## src/rtl/mul_booth_r4_pkg.sv

```systemverilog
// Shared types and constants for the radix-4 Booth multiplier.
package mul_booth_r4_pkg;

  // Operation codes. 2'b11 is decoded as a plain multiply.
  localparam logic [1:0] MUL_OP_MUL  = 2'b00;
  localparam logic [1:0] MUL_OP_MADD = 2'b01;
  localparam logic [1:0] MUL_OP_MSUB = 2'b10;

  // Control FSM states.
  typedef enum logic [1:0] {
    MUL_ST_IDLE = 2'b00,
    MUL_ST_CALC = 2'b01,
    MUL_ST_ACC  = 2'b10,
    MUL_ST_DONE = 2'b11
  } mul_state_e;

  // Booth recoding of one 3-bit multiplier group into a signed digit selector.
  typedef enum logic [2:0] {
    BSEL_ZERO = 3'd0,
    BSEL_P1   = 3'd1,
    BSEL_P2   = 3'd2,
    BSEL_M1   = 3'd3,
    BSEL_M2   = 3'd4
  } booth_sel_e;

  function automatic booth_sel_e booth_decode(input logic [2:0] grp);
    booth_sel_e s;
    unique case (grp)
      3'b001, 3'b010: s = BSEL_P1;
      3'b011:         s = BSEL_P2;
      3'b100:         s = BSEL_M2;
      3'b101, 3'b110: s = BSEL_M1;
      default:        s = BSEL_ZERO;
    endcase
    return s;
  endfunction

endpackage

```

## src/rtl/booth_r4_sel.sv

```systemverilog
// Radix-4 Booth partial-product selector: picks 0, +-M or +-2M for one group.
module booth_r4_sel
  import mul_booth_r4_pkg::*;
#(
  parameter int WIDTH = 32
) (
  input  logic [2:0]       grp_i,
  input  logic [WIDTH+1:0] mcand_i,
  output logic [WIDTH+2:0] pp_o
);

  logic [WIDTH+2:0] m1;
  logic [WIDTH+2:0] m2;

  assign m1 = {mcand_i[WIDTH+1], mcand_i};
  assign m2 = {mcand_i, 1'b0};

  // Partial product for the decoded Booth digit, one bit wider than M to hold 2M.
  always_comb begin
    pp_o = '0;
    unique case (booth_decode(grp_i))
      BSEL_P1: pp_o = m1;
      BSEL_P2: pp_o = m2;
      BSEL_M1: pp_o = -m1;
      BSEL_M2: pp_o = -m2;
      default: pp_o = '0;
    endcase
  end

endmodule

```

## src/rtl/mul_booth_r4.sv

```systemverilog
// Iterative radix-4 Booth multiplier with MADD/MSUB accumulate, valid/ready issue,
// one-cycle done pulse and flush abort.
module mul_booth_r4
  import mul_booth_r4_pkg::*;
#(
  parameter int WIDTH = 32
) (
  input  logic                 clk,
  input  logic                 reset,
  input  logic                 valid,
  output logic                 ready,
  input  logic                 flag_unsigned,
  input  logic [1:0]           op,
  input  logic [WIDTH-1:0]     mul1,
  input  logic [WIDTH-1:0]     mul2,
  input  logic [2*WIDTH-1:0]   acc,
  input  logic                 flush,
  output logic [2*WIDTH-1:0]   result,
  output logic                 done,
  output logic                 busy
);

  localparam int ITER = (WIDTH + 2) / 2;
  localparam int CW   = $clog2(ITER + 1);
  localparam logic [CW-1:0] CNT_LAST = CW'(ITER);

  mul_state_e          state_q, state_d;
  logic [CW-1:0]       cnt_q, cnt_d;
  logic [WIDTH+1:0]    mcand_q, mcand_d;   // extended multiplicand M
  logic [WIDTH+2:0]    hi_q, hi_d;         // running upper half of the product
  logic [WIDTH+1:0]    lo_q, lo_d;         // multiplier, refilled with product bits
  logic                bm1_q, bm1_d;       // b[2i-1] for the next group
  logic [2*WIDTH-1:0]  acc_q, acc_d;
  logic [1:0]          op_q, op_d;
  logic [2*WIDTH-1:0]  p_q, p_d;           // finished product handed to the ACC adder
  logic [2*WIDTH-1:0]  result_q, result_d;

  logic                accept;
  logic [2:0]          grp;
  logic [WIDTH+2:0]    pp;
  logic [WIDTH+2:0]    sum;
  logic [2*WIDTH-1:0]  prod;

  assign ready  = ((state_q == MUL_ST_IDLE) || (state_q == MUL_ST_DONE)) & ~flush;
  assign busy   = (state_q == MUL_ST_CALC) || (state_q == MUL_ST_ACC);
  assign done   = (state_q == MUL_ST_DONE);
  assign result = result_q;
  assign accept = valid & ready;

  assign grp  = {lo_q[1:0], bm1_q};
  assign sum  = hi_q + pp;
  assign prod = {hi_q[WIDTH-3:0], lo_q};

  booth_r4_sel #(.WIDTH(WIDTH)) u_sel (
    .grp_i   (grp),
    .mcand_i (mcand_q),
    .pp_o    (pp)
  );

  // Next-state and datapath: accept/load, Booth step, product hand-off, accumulate.
  always_comb begin
    state_d  = state_q;
    cnt_d    = cnt_q;
    mcand_d  = mcand_q;
    hi_d     = hi_q;
    lo_d     = lo_q;
    bm1_d    = bm1_q;
    acc_d    = acc_q;
    op_d     = op_q;
    p_d      = p_q;
    result_d = result_q;
    unique case (state_q)
      MUL_ST_IDLE, MUL_ST_DONE: begin
        if (accept) begin
          // Two extra bits keep unsigned operands positive under Booth recoding.
          mcand_d = flag_unsigned ? {2'b00, mul1} : {{2{mul1[WIDTH-1]}}, mul1};
          lo_d    = flag_unsigned ? {2'b00, mul2} : {{2{mul2[WIDTH-1]}}, mul2};
          hi_d    = '0;
          bm1_d   = 1'b0;
          cnt_d   = '0;
          acc_d   = acc;
          op_d    = op;
          state_d = MUL_ST_CALC;
        end else begin
          state_d = MUL_ST_IDLE;
        end
      end
      MUL_ST_CALC: begin
        if (flush) begin
          state_d = MUL_ST_IDLE;
        end else if (cnt_q == CNT_LAST) begin
          // Register the product so the wide ACC adder starts from a flop.
          p_d     = prod;
          state_d = MUL_ST_ACC;
        end else begin
          hi_d  = {{2{sum[WIDTH+2]}}, sum[WIDTH+2:2]};
          lo_d  = {sum[1:0], lo_q[WIDTH+1:2]};
          bm1_d = lo_q[1];
          cnt_d = cnt_q + 1'b1;
        end
      end
      MUL_ST_ACC: begin
        if (flush) begin
          state_d = MUL_ST_IDLE;
        end else begin
          unique case (op_q)
            MUL_OP_MADD: result_d = acc_q + p_q;
            MUL_OP_MSUB: result_d = acc_q - p_q;
            default:     result_d = p_q;
          endcase
          state_d = MUL_ST_DONE;
        end
      end
      default: state_d = MUL_ST_IDLE;
    endcase
  end

  // State and datapath registers; reset clears everything, aborting any op.
  always_ff @(posedge clk or negedge reset) begin
    if (!reset) begin
      state_q  <= MUL_ST_IDLE;
      cnt_q    <= '0;
      mcand_q  <= '0;
      hi_q     <= '0;
      lo_q     <= '0;
      bm1_q    <= 1'b0;
      acc_q    <= '0;
      op_q     <= '0;
      p_q      <= '0;
      result_q <= '0;
    end else begin
      state_q  <= state_d;
      cnt_q    <= cnt_d;
      mcand_q  <= mcand_d;
      hi_q     <= hi_d;
      lo_q     <= lo_d;
      bm1_q    <= bm1_d;
      acc_q    <= acc_d;
      op_q     <= op_d;
      p_q      <= p_d;
      result_q <= result_d;
    end
  end

endmodule

```

## config.mk

```make
export PLATFORM = asap7
export DESIGN_NAME = mul_booth_r4
export DESIGN_NICKNAME = d
export VERILOG_FILES = /design/src/rtl/mul_booth_r4_pkg.sv /design/src/rtl/booth_r4_sel.sv /design/src/rtl/mul_booth_r4.sv
export SDC_FILE = /design/constraint.sdc
export NUM_CORES = 1
export LEC_CHECK = 0
export BUFFER_PORTS_ARGS = -buffer_cell BUFx2_ASAP7_75t_R
export CAP_MARGIN = 10
export CELL_PAD_IN_SITES_DETAIL_PLACEMENT = 1
export CELL_PAD_IN_SITES_GLOBAL_PLACEMENT = 2
export CORE_AREA = 1 1 31 37.2
export CORNER = BC
export DETAILED_ROUTE_END_ITERATION = 8
export DIE_AREA = 0 0 32 38.2
export GPL_TIMING_DRIVEN = 0
export PLACE_DENSITY_LB_ADDON = 0.1
export SLEW_MARGIN = 10
export SYNTH_ARGS = -nofsm -noshare
export SYNTH_HDL_FRONTEND = slang
export SYNTH_SLANG_ARGS = --single-unit
```

## constraint.sdc

```tcl
# times in ps, capacitances in fF
create_clock -name clk -period 425 [get_ports clk]
set_clock_uncertainty 20 [all_clocks]
set_input_delay 85 -clock clk [delete_from_list [all_inputs] [get_ports clk]]
set_output_delay 85 -clock clk [all_outputs]
set_load 1 [all_outputs]
```

==> run metrics, run 1 <==
outcome=finished with violations; failing checks=negative setup slack; combinational power share=78.2%; Core Area=1076 um^2; CP Capture Type=register; Die X=32 um; fin. max-slew vios=0; RSZ-0062 raised after global routing=true; Max Fclk=2187 MHz; Yosys reg bits=302; Max Root-Sink Buffers=3; Skew-Pair Late Insertion Delay=77 ps; RR Endpoint=result[61]; Crit Path Max Fanout=8; worst hold slack=9.028 ps; I/O Buffers=201; drt first pass iters=4; largest cells by area after synthesis=DFFASRHQNx1, XNOR2x2, AO21x1; minimum clock period=457.3 ps; final wirelength=13.46 mm; DP Cell Count=3,927; most frequent cell after synthesis=DFFASRHQNx1; Worst Hold Class=input port to register; final setup violating endpoints=36; CP Launch Point=p_q[0]; All-Layer GR Usage=12.71%; ys async rst share=100.0%; Least-Margin Pin Slew=284.2 ps; synthesized area=406.2 um^2; setup slack after layout=-32.33 ps; r2r setup slk=-32 ps; slew margin rel.=11.20%; CTS tree=done; crit path kind=register to register; Rows=133; fin nets=3,944; Internal=0.007734 W; root buffer cell=BUFx8; Pleak=284.9 nW; CTS buffer count=20; first-pass GRT wire length=19.16 mm; PD cells=29,990 nW/um^2; initial DRC count=690; H-tree Lvls=1; VDD IR max=0.007148 V; post-route core utilization=44.06%; n_diodes=0; main flop type after synthesis=DFFASRHQNx1; total grt overflow=0; drt wl/cell=3.244 um; number of fill cells=6,977; post-synthesis sequential area ratio=28.18%; synth warn=1; reg2reg start=p_q[0]; Sw Ratio=45.62%; Reg2Reg Depth=16; Tot Pwr=0.01422 W; number of global-route vias before repair=30,440; number of standard cells in the final layout excluding fillers=4,151; P_sw=0.006489 W; power share of the sequential group=15.5%; Mean Syn Cell Area=0.1315 um^2; largest net degree at the start of global routing=103; Mapped Cells=3,089; Synth top area share=28.18%; post-DR vias/cell=8.074; fin crit share=107.6%; Critical Path End=result[61]; Post-DP HPWL=10.74 mm; Post-synth top cells=DFFASRHQNx1, AO21x1, NAND2x1, BUFx2, INVx1; CTS clock-pin slew for the worst setup and hold paths=14 ps; Routed Antenna Nets=0; Clock power frac=6.3%; routed vias=33,520; Final Hold Fails=0; share of cells above drive strength 1=42.90%; Critical Path AT=491 ps; area grow syn2layout=16.73%; Distinct cells, synth=49; DP Area=445.1 um^2; required time of the critical path=459 ps; post-route cell area=474.2 um^2; IO Pins=202; Die Height=38.20 um; Placer Congestion=0.6123; die area=1222 um^2; Sink Count=302; DRC Markers=0; post-synth top area cell=DFFASRHQNx1; initial core utilization=37.75%; Setup crit start kind=register; max cap viols=0
-- how the worst min path moves through the flow --
stage | start | endpoint | slack (ps) | cells after the start
floorplan | result[47] | result[47] | 17 | 1
global placement | result[47] | result[47] | 18 | 1
detailed placement | result[47] | result[47] | 19 | 1
CTS | mul1[28] | mcand_q[28] | 2 | 3
global route | acc[17] | acc_q[17] | 3 | 3
finish | mul1[1] | mcand_q[1] | 9 | 3
-- critical path, cell delays in order, from the launching register on --
cell	delay, ps
DFFASRHQNx1	50
AND5x2	36
BUFx6f	16
AND4x2	36
BUFx6f	20
BUFx6f	17
OR3x1	16
NAND3x1	11
OR2x2	23
OR3x1	21
OA211x2	25
OA31x2	23
OA21x2	23
OA31x2	24
OR2x2	19
OA211x2	27
AOI22x1	11
-- power groups by stage --
stage,Clock [W],Combinational (W),Sequential [W]
6_report,0.000894,0.0111,0.00221
2_1_floorplan,0,0.00892,0.00213
3_3_place_gp,0,0.0102,0.00225
4_1_cts,0.000907,0.0109,0.00220
5_1_grt,0.000940,0.0115,0.00223
3_5_place_dp,0,0.0103,0.00224
-- registers in the layout, indices dropped and copies added (netlist names) --
register  flops
lo_q         34
cnt_q         5
hi_q         33
p_q          64
state_q       2
acc_q        64
result       64
mcand_q      33
op_q          2
bm1_q         1
-- final cells by class --
class | instances | area, um^2 | area share (%)
multi-input cells | 2369 | 269.2 | 56.77
flip-flops and latches | 302 | 114.5 | 24.14
repair buffers | 397 | 32.82 | 6.921
plain buffers | 215 | 17.98 | 3.791
tie cells | 302 | 13.21 | 2.786
well taps | 333 | 9.710 | 2.048
inverters | 200 | 8.763 | 1.848
clock buffers | 25 | 6.605 | 1.393
clock inverters | 8 | 1.443 | 0.3044
-- routing by layer --
metal,wire (um),vias up,global-route usage (%)
M3,6820,1750,27.26
M4,919,237,2.109
M6,0,0,0
M2,5293,19440,29.46
M1,-,12090,-
M5,430,0,2.730
M7,0,-,0
-- stage by stage --
| stage | setup slack (ps) | TNS, ps |
|---|---|---|
| floorplan | -1.806 | -1.806 |
| global placement | -130.4 | -26380 |
| detailed placement | -52.14 | -1453 |
| CTS | -30.54 | -631.1 |
| global route | -38.91 | -906.7 |
| finish | -32.33 | -669.3 |
-- cells by family (layout without fill, tap and decap cells) --
group                      Yosys count  count (layout)  synth area share [%]
AOI/OAI and AO/OA                  954             954                 27.98
DFF                                302             302                 28.18
xor gates and xnor gates           266             266                 10.55
other                                1             302               0.01077
and+or+nand+nor                   1088            1088                 25.08
buffers and inverters              417             845                 6.195
adders and majority gates           61              61                 2.006
-- cell usage in the layout (no fill, tap or decap), types with 16 or more instances in the layout --
| cell type | Yosys | routed |
|---|---|---|
| AND2x2 | 136 | 134 |
| AND3x1 | 149 | 141 |
| AND4x1 | 89 | 72 |
| AND4x2 | 3 | 20 |
| AND5x1 | 25 | 20 |
| AO21x1 | 256 | 253 |
| AO22x1 | 20 | 19 |
| AO31x2 | 18 | 18 |
| AO32x1 | 27 | 27 |
| AOI211x1 | 24 | 24 |
| AOI21x1 | 112 | 112 |
| AOI22x1 | 25 | 25 |
| BUFx16f | 0 | 19 |
| BUFx2 | 200 | 419 |
| BUFx3 | 10 | 149 |
| BUFx6f | 5 | 35 |
| DFFASRHQNx1 | 302 | 302 |
| INVx1 | 200 | 199 |
| MAJx2 | 59 | 59 |
| NAND2x1 | 225 | 217 |
| NOR2x1 | 151 | 148 |
| NOR3x1 | 20 | 19 |
| OA211x2 | 118 | 118 |
| OA21x2 | 159 | 159 |
| OA22x2 | 16 | 16 |
| OA31x2 | 19 | 19 |
| OAI21x1 | 65 | 65 |
| OAI22x1 | 31 | 31 |
| OR2x2 | 116 | 115 |
| OR3x1 | 105 | 101 |
| OR4x1 | 45 | 42 |
| TIEHIx1 | 1 | 302 |
| XNOR2x2 | 176 | 176 |
| XOR2x2 | 77 | 77 |
-- repair_timing --
| item | in CTS | in global routing |
|---|---|---|
| gates resized for setup | 88 | 43 |
| pin swaps | 91 | 84 |
| hold buffers | 47 | 0 |
| setup buffers | 98 | 46 |
| hold endpoints to repair | 61 | 0 |
| gates cloned | 1 | 1 |
| endpoints found under the setup margin | 59 | 52 |
Note: power is estimated with default switching activity, not from simulation.
==> run 2, diff against run 1 <==
- CAP_MARGIN: 10 -> unset
- CORE_AREA: 1 1 31 37.2 -> 1 1 26.2 45.2
- DIE_AREA: 0 0 32 38.2 -> 0 0 27.2 46.2
- SYNTH_HIERARCHICAL: unset -> 1
- SYNTH_MINIMUM_KEEP_SIZE: unset -> 0
==> run metrics, run 2 <==
outcome=finished with violations; failing checks=negative setup slack; RR Endpoint=hi_q[31]; I/O Buffers=200; Critical Path AT=580 ps; post-synth top area cell=DFFASRHQNx1; slew margin rel.=23.27%; total grt overflow=0; Die X=27.20 um; Mean Syn Cell Area=0.1298 um^2; most common cell after layout, fill and taps aside=BUFx2; Placer Congestion=0.6853; r2r setup slk=-120 ps; Core Area=1107 um^2; drt wl/cell=3.665 um; max cap viols=0; RSZ-0062 raised after global routing=true; Slowest cell on crit path=OR5x2; required time of the critical path=461 ps; Reg2Reg Depth=21; Skew-Pair Late Insertion Delay=66 ps; Max Fclk=1836 MHz; drt first pass iters=4; crit path kind=register to register; largest cells by area after synthesis=DFFASRHQNx1, AO21x1, XNOR2x2; fin. max-slew vios=0; final setup violating endpoints=61; largest net degree at the start of global routing=89; PD cells=19,970 nW/um^2; post-DR vias/cell=8.277; CP Capture Type=register; Pleak=311.2 nW; fin crit share=128.1%; H-tree Lvls=1; M4 Track Usage GR=1.580%; CTS tree=done; Routed Antenna Nets=0; Least-Margin Pin Slew=245.5 ps; share of cells above drive strength 1=42.62%; reg2reg start=mcand_q[4]; main flop type after synthesis=DFFASRHQNx1; Most common cell on crit path=AND2x4; Worst Hold Class=input port to register; n_diodes=0; Mapped Cells=3,214; Crit Path Max Fanout=7; minimum clock period=544.6 ps; Synth top area share=27.44%; IO Pins=202; global routing usage on M2=26.60%; Max Root-Sink Buffers=3; CP cell instances=INVx2 > OR5x1 > OR5x2 > BUFx6f > OR2x2 > OA211x2 > AO32x1 > OA21x2 > XNOR2x2 > AND2x4 > AND2x4 > AO221x1 > AOI221x1 > AND2x4 > OA21x2 > AND4x1 > AOI211x1 > MAJx2 > OR3x1 > AND4x1 > AO221x1; DRC Markers=0; synth warn=33; Critical Path End=hi_q[31]; fin nets=4,101; die area=1257 um^2; most frequent cells in the layout=BUFx2, DFFASRHQNx1, TIEHIx1; CP peak stage delay=45 ps; Tot Pwr=0.009943 W; Final Hold Fails=0; VDD IR max=0.006308 V; Setup crit start kind=register; final wirelength=16.07 mm; setup slack after layout=-119.6 ps; most frequent cell after synthesis=DFFASRHQNx1; synthesized area=417.1 um^2; grt peak-use layer=M3; CTS buffer count=18; root buffer cell=BUFx16f; post-route core utilization=44.96%; initial core utilization=37.67%; routing usage on M3=36.36%; initial DRC count=789; All-Layer GR Usage=14.72%; Post-synth top cells=DFFASRHQNx1, AO21x1, INVx1, NAND2x1, BUFx2; ys async rst share=100.0%; CP Launch Point=mcand_q[4]; first-pass GRT wire length=22.11 mm; Rows=163; Distinct cells, synth=56; Yosys reg bits=302; Die Height=46.20 um; Sink Count=302; number of global-route vias before repair=33,200; routed vias=36,280; Post-DP HPWL=13.05 mm; post-synthesis sequential area ratio=27.44%; CTS clock-pin slew for the worst setup and hold paths=18 ps; area grow syn2layout=19.36%
[run 2: cell count changes after synthesis, moves of 15 or more]
cell / before / now
AO222x2: 1 / 19
OR2x2: 116 / 81
AO221x1: 20 / 37
AO21x1: 256 / 299
INVx1: 200 / 260
XNOR2x2: 176 / 159
AND4x1: 89 / 104
NAND3x1: 13 / 28
OR3x1: 105 / 89
OAI22x1: 31 / 11
AND2x2: 136 / 173
AO22x1: 20 / 38
NOR2x1: 151 / 95
[run 2: how the worst min path moves through the flow]
| stage | start | to | slack (ps) | depth (start not counted) |
|---|---|---|---|---|
| global placement | result[53] | result[53] | 18 | 1 |
| finish | acc[39] | acc_q[39] | 10 | 2 |
| detailed placement | result[53] | result[53] | 19 | 1 |
| global route | acc[39] | acc_q[39] | 4 | 2 |
| CTS | acc[13] | acc_q[13] | 0.09 | 2 |
| floorplan | result[53] | result[53] | 17 | 1 |
[run 2: cell families after synthesis]
| group | after synthesis | synth area share (%) |
|---|---|---|
| other | 1 | 0.01049 |
| adders and majority gates | 67 | 2.143 |
| DFF | 302 | 27.44 |
| and+or+nand+nor | 1102 | 25.18 |
| buffers and inverters | 485 | 6.868 |
| AOI/OAI and AO/OA | 1018 | 29.15 |
| xor gates and xnor gates | 239 | 9.207 |
[run 2: stage by stage]
| step | TNS (ps) | hold WS [ps] | area, um^2 | worst slack, ps | std cells |
|---|---|---|---|---|---|
| final | -2434 | 10.34 | 497.9 | -119.6 | 4383 |
| after global routing | -2869 | 3.527 | 497.9 | -135.5 | 4383 |
| after CTS | -2364 | 0.08941 | 487.5 | -126.4 | 4305 |
| after floorplan | -857.8 | 16.87 | 431.1 | -88.05 | 3515 |
| after detailed placement | -4131 | 18.89 | 458.7 | -160.4 | 4126 |
| after global placement | -28709 | 18.24 | 457.6 | -159.7 | 4123 |
[run 2: what timing repair did]
| action | 4_1_cts | 5_1_grt |
|---|---|---|
| hold buffers | 2 | 0 |
| pin swaps | 166 | 131 |
| setup buffers | 145 | 84 |
| endpoints found under the hold margin | 22 | 0 |
| gates resized for setup | 158 | 81 |
| endpoints found under the setup margin | 75 | 67 |
| gates cloned | 1 | 1 |
[run 2: per-layer routing]
| layer | routed length, um | part of all wire (%) |
|---|---|---|
| M2 | 4997 | 31 |
| M6 | 0 | 0 |
| M4 | 850 | 5.3 |
| M3 | 9260 | 58 |
| M5 | 909 | 5.7 |
| M7 | 46 | 0.29 |
[run 2: layout make-up]
cell class              count  area, um^2
flip-flops and latches    302       114.5
repair buffers            433       38.49
clock buffers              21       8.106
inverters                 261       11.71
plain buffers             220       19.84
well taps                 408       11.90
fillers                  7253       609.6
tie cells                 302       13.21
multi-input cells        2426       278.7
clock inverters            10       1.429
[run 2: power breakdown]
group,switching [W],internal [W]
registers,0.000290,0.00135
clock network,0.000436,0.000590
logic,0.00361,0.00366
total,0.00434,0.00560
[run 2: critical path, delay by kind of cell, from the launching register on]
family          cells  cell delay [ps]
flops               1               43
simple gates        9              217
xor+xnor            1               24
fa+ha+maj           1               32
buf+inv             2               26
compound gates      8              163
==> run 3, diff against run 2 <==
- CORE_AREA: 1 1 26.2 45.2 -> 1 1 29.3 50.7
- DIE_AREA: 0 0 27.2 46.2 -> 0 0 30.3 51.7
- clock period: 425 -> 545 ps (I/O delays scaled with it)
==> run metrics, run 3 (synthesis results as in run 2) <==
n_diodes=0; slew margin rel.=18.53%; outcome=finished with violations; Final Hold Fails=0; H-tree Lvls=1; Post-DP HPWL=13.84 mm; CTS clock-pin slew for the worst setup and hold paths=14 ps; worst hold slack=18.86 ps; FF/Latch Area=114.5 um^2; fin nets=3,897; RSZ-0062 raised after global routing=true; VDD IR max=0.005467 V; Crit Path Max Fanout=7; Setup TNS=-18.04 ps; crit path kind=register to register; CP delay by family, top=simple AND/OR/NAND/NOR gates; Die X=30.30 um; PD cells=15,390 nW/um^2; Max Fclk=1807 MHz; All-Layer GR Usage=12.37%; Routed Antenna Nets=0; routed vias=34,470; area grow syn2layout=13.13%; post-DR vias/cell=8.150; CP Buf/Inv Count=4; multi-input logic area=274.3 um^2; most frequent cells in the layout=BUFx2, DFFASRHQNx1, TIEHIx1; Max Root-Sink Buffers=3; Hold Buf Count CTS=0; share of cells above drive strength 1=37.44%; failing checks=negative setup slack; number of global-route vias before repair=31,300; Worst Hold Class=register to register; fin. max-slew vios=0; most common cell after layout, fill and taps aside=BUFx2; Die Height=51.70 um; Setup Slack @ Placement=-56.24 ps; CTS buffer count=18; final wirelength=16.64 mm; final setup violating endpoints=3; die area=1567 um^2; Slowest cell on crit path=OR5x2; initial core utilization=29.89%; drt wl/cell=3.934 um; drt first pass iters=7; Placer Congestion=0.6201; IO Pins=202; total grt overflow=0; max cap viols=0; largest net degree at the start of global routing=77; Critical Path AT=584 ps; Setup crit start kind=register; I/O Buffers=200; first-pass GRT wire length=22.62 mm; CP peak stage delay=48 ps; Skew-Pair Late Insertion Delay=70 ps; number of fill cells=8,278; CTS tree=done; CP Capture Type=register; minimum clock period=553.4 ps; root buffer cell=BUFx16f; CP cell instances=INVx2 > OR5x1 > OR5x2 > BUFx6f > OR2x2 > OA211x2 > AO32x1 > OA21x2 > XNOR2x2 > AND2x4 > BUFx6f > AND3x1 > AND4x1 > INVx1 > AO21x1 > NAND2x1 > AO31x2 > AO21x2 > AND3x1 > OA22x2 > XNOR2x2 > OAI22x1; Core Area=1395 um^2; DRC Markers=0; initial DRC count=706; required time of the critical path=576 ps; Sink Count=302; setup slack after layout=-8.350 ps; Pleak=280.9 nW; Least-Margin Pin Slew=260.7 ps; Rows=183; fin crit share=101.5%
-- run 3: cell count changes in the layout (fill, tap and decap cells not counted), moves of 8 or more --
| cell | previous run | this run |
|---|---|---|
| AO21x1 | 286 | 296 |
| BUFx2 | 365 | 390 |
| AND2x2 | 153 | 170 |
| BUFx3 | 204 | 41 |
| BUFx12f | 10 | 0 |
| BUFx6f | 53 | 10 |
| AND3x1 | 150 | 158 |
| AND4x2 | 20 | 3 |
| AND2x4 | 20 | 3 |
| BUFx4f | 15 | 3 |
| AO21x2 | 13 | 3 |
| AND4x1 | 87 | 104 |
-- run 3: layer usage --
metal	part of all wire, %	routed length [um]	GRT usage (%)	vias to the layer above
M1	-	-	-	12350
M2	34	5588	22.87	20590
M3	58	9661	31.03	1279
M4	3.9	641	1.400	254
M5	4.5	747	3.631	0
M6	0	0	0	0
M7	0	0	0	-
-- run 3: final cells by class --
cell class / count / area share (%)
buffer: 221 / 3.612
clock buffer: 23 / 1.792
clock inverter: 8 / 0.2781
inverter: 261 / 2.441
multi-input combinational: 2426 / 58.12
sequential: 302 / 24.26
tap: 458 / 2.830
tie: 302 / 2.799
timing repair buffer: 228 / 3.865
-- run 3: through the flow --
stage	area (um^2)	util [%]	total power, W	std cells
global route	471.9	33.82	0.007490	4229
global placement	458.2	32.84	0.006395	4173
CTS	471.4	33.78	0.007270	4225
finish	471.9	33.82	0.007264	4229
detailed placement	459.6	32.94	0.006388	4177
floorplan	430.3	-	0.005523	3515
-- run 3: final timing paths --
path | endpoint | start | cells past startpoint | slack, ps
worst max-delay path | hi_q[30] | mcand_q[1] | 22 | -8
worst min-delay path | result[53] | result[53] | 1 | 19
worst max register to register | hi_q[30] | mcand_q[1] | 22 | -8
worst min register to register | result[53] | result[53] | 1 | 19
max in group asynchronous | op_q[1] | reset | 4 | 228
min in group asynchronous | result[33] | reset | 1 | 23
-- run 3: timing repair --
action,4_1_cts,5_1_grt
pin swaps,28,13
setup buffers,18,7
gates resized for setup,17,6
endpoints found under the setup margin,19,11
-- run 3: power breakdown --
part	internal [W]	switching, W	total [W]
Sequential	0.00105	0.000229	0.00128
Combinational	0.00247	0.00269	0.00516
Clock	0.000476	0.000348	0.000824
-- run 3: worst register-to-register path, stage by stage, from the launching register on --
cell and delay (ps):
DFFASRHQNx1 42, INVx2 7, OR5x1 39, OR5x2 49
BUFx6f 21, OR2x2 25, OA211x2 26, AO32x1 22
OA21x2 21, XNOR2x2 26, AND2x4 16, BUFx6f 12
AND3x1 20, AND4x1 22, INVx1 6, AO21x1 18
NAND2x1 16, AO31x2 24, AO21x2 19, AND3x1 18
OA22x2 24, XNOR2x2 32, OAI22x1 10
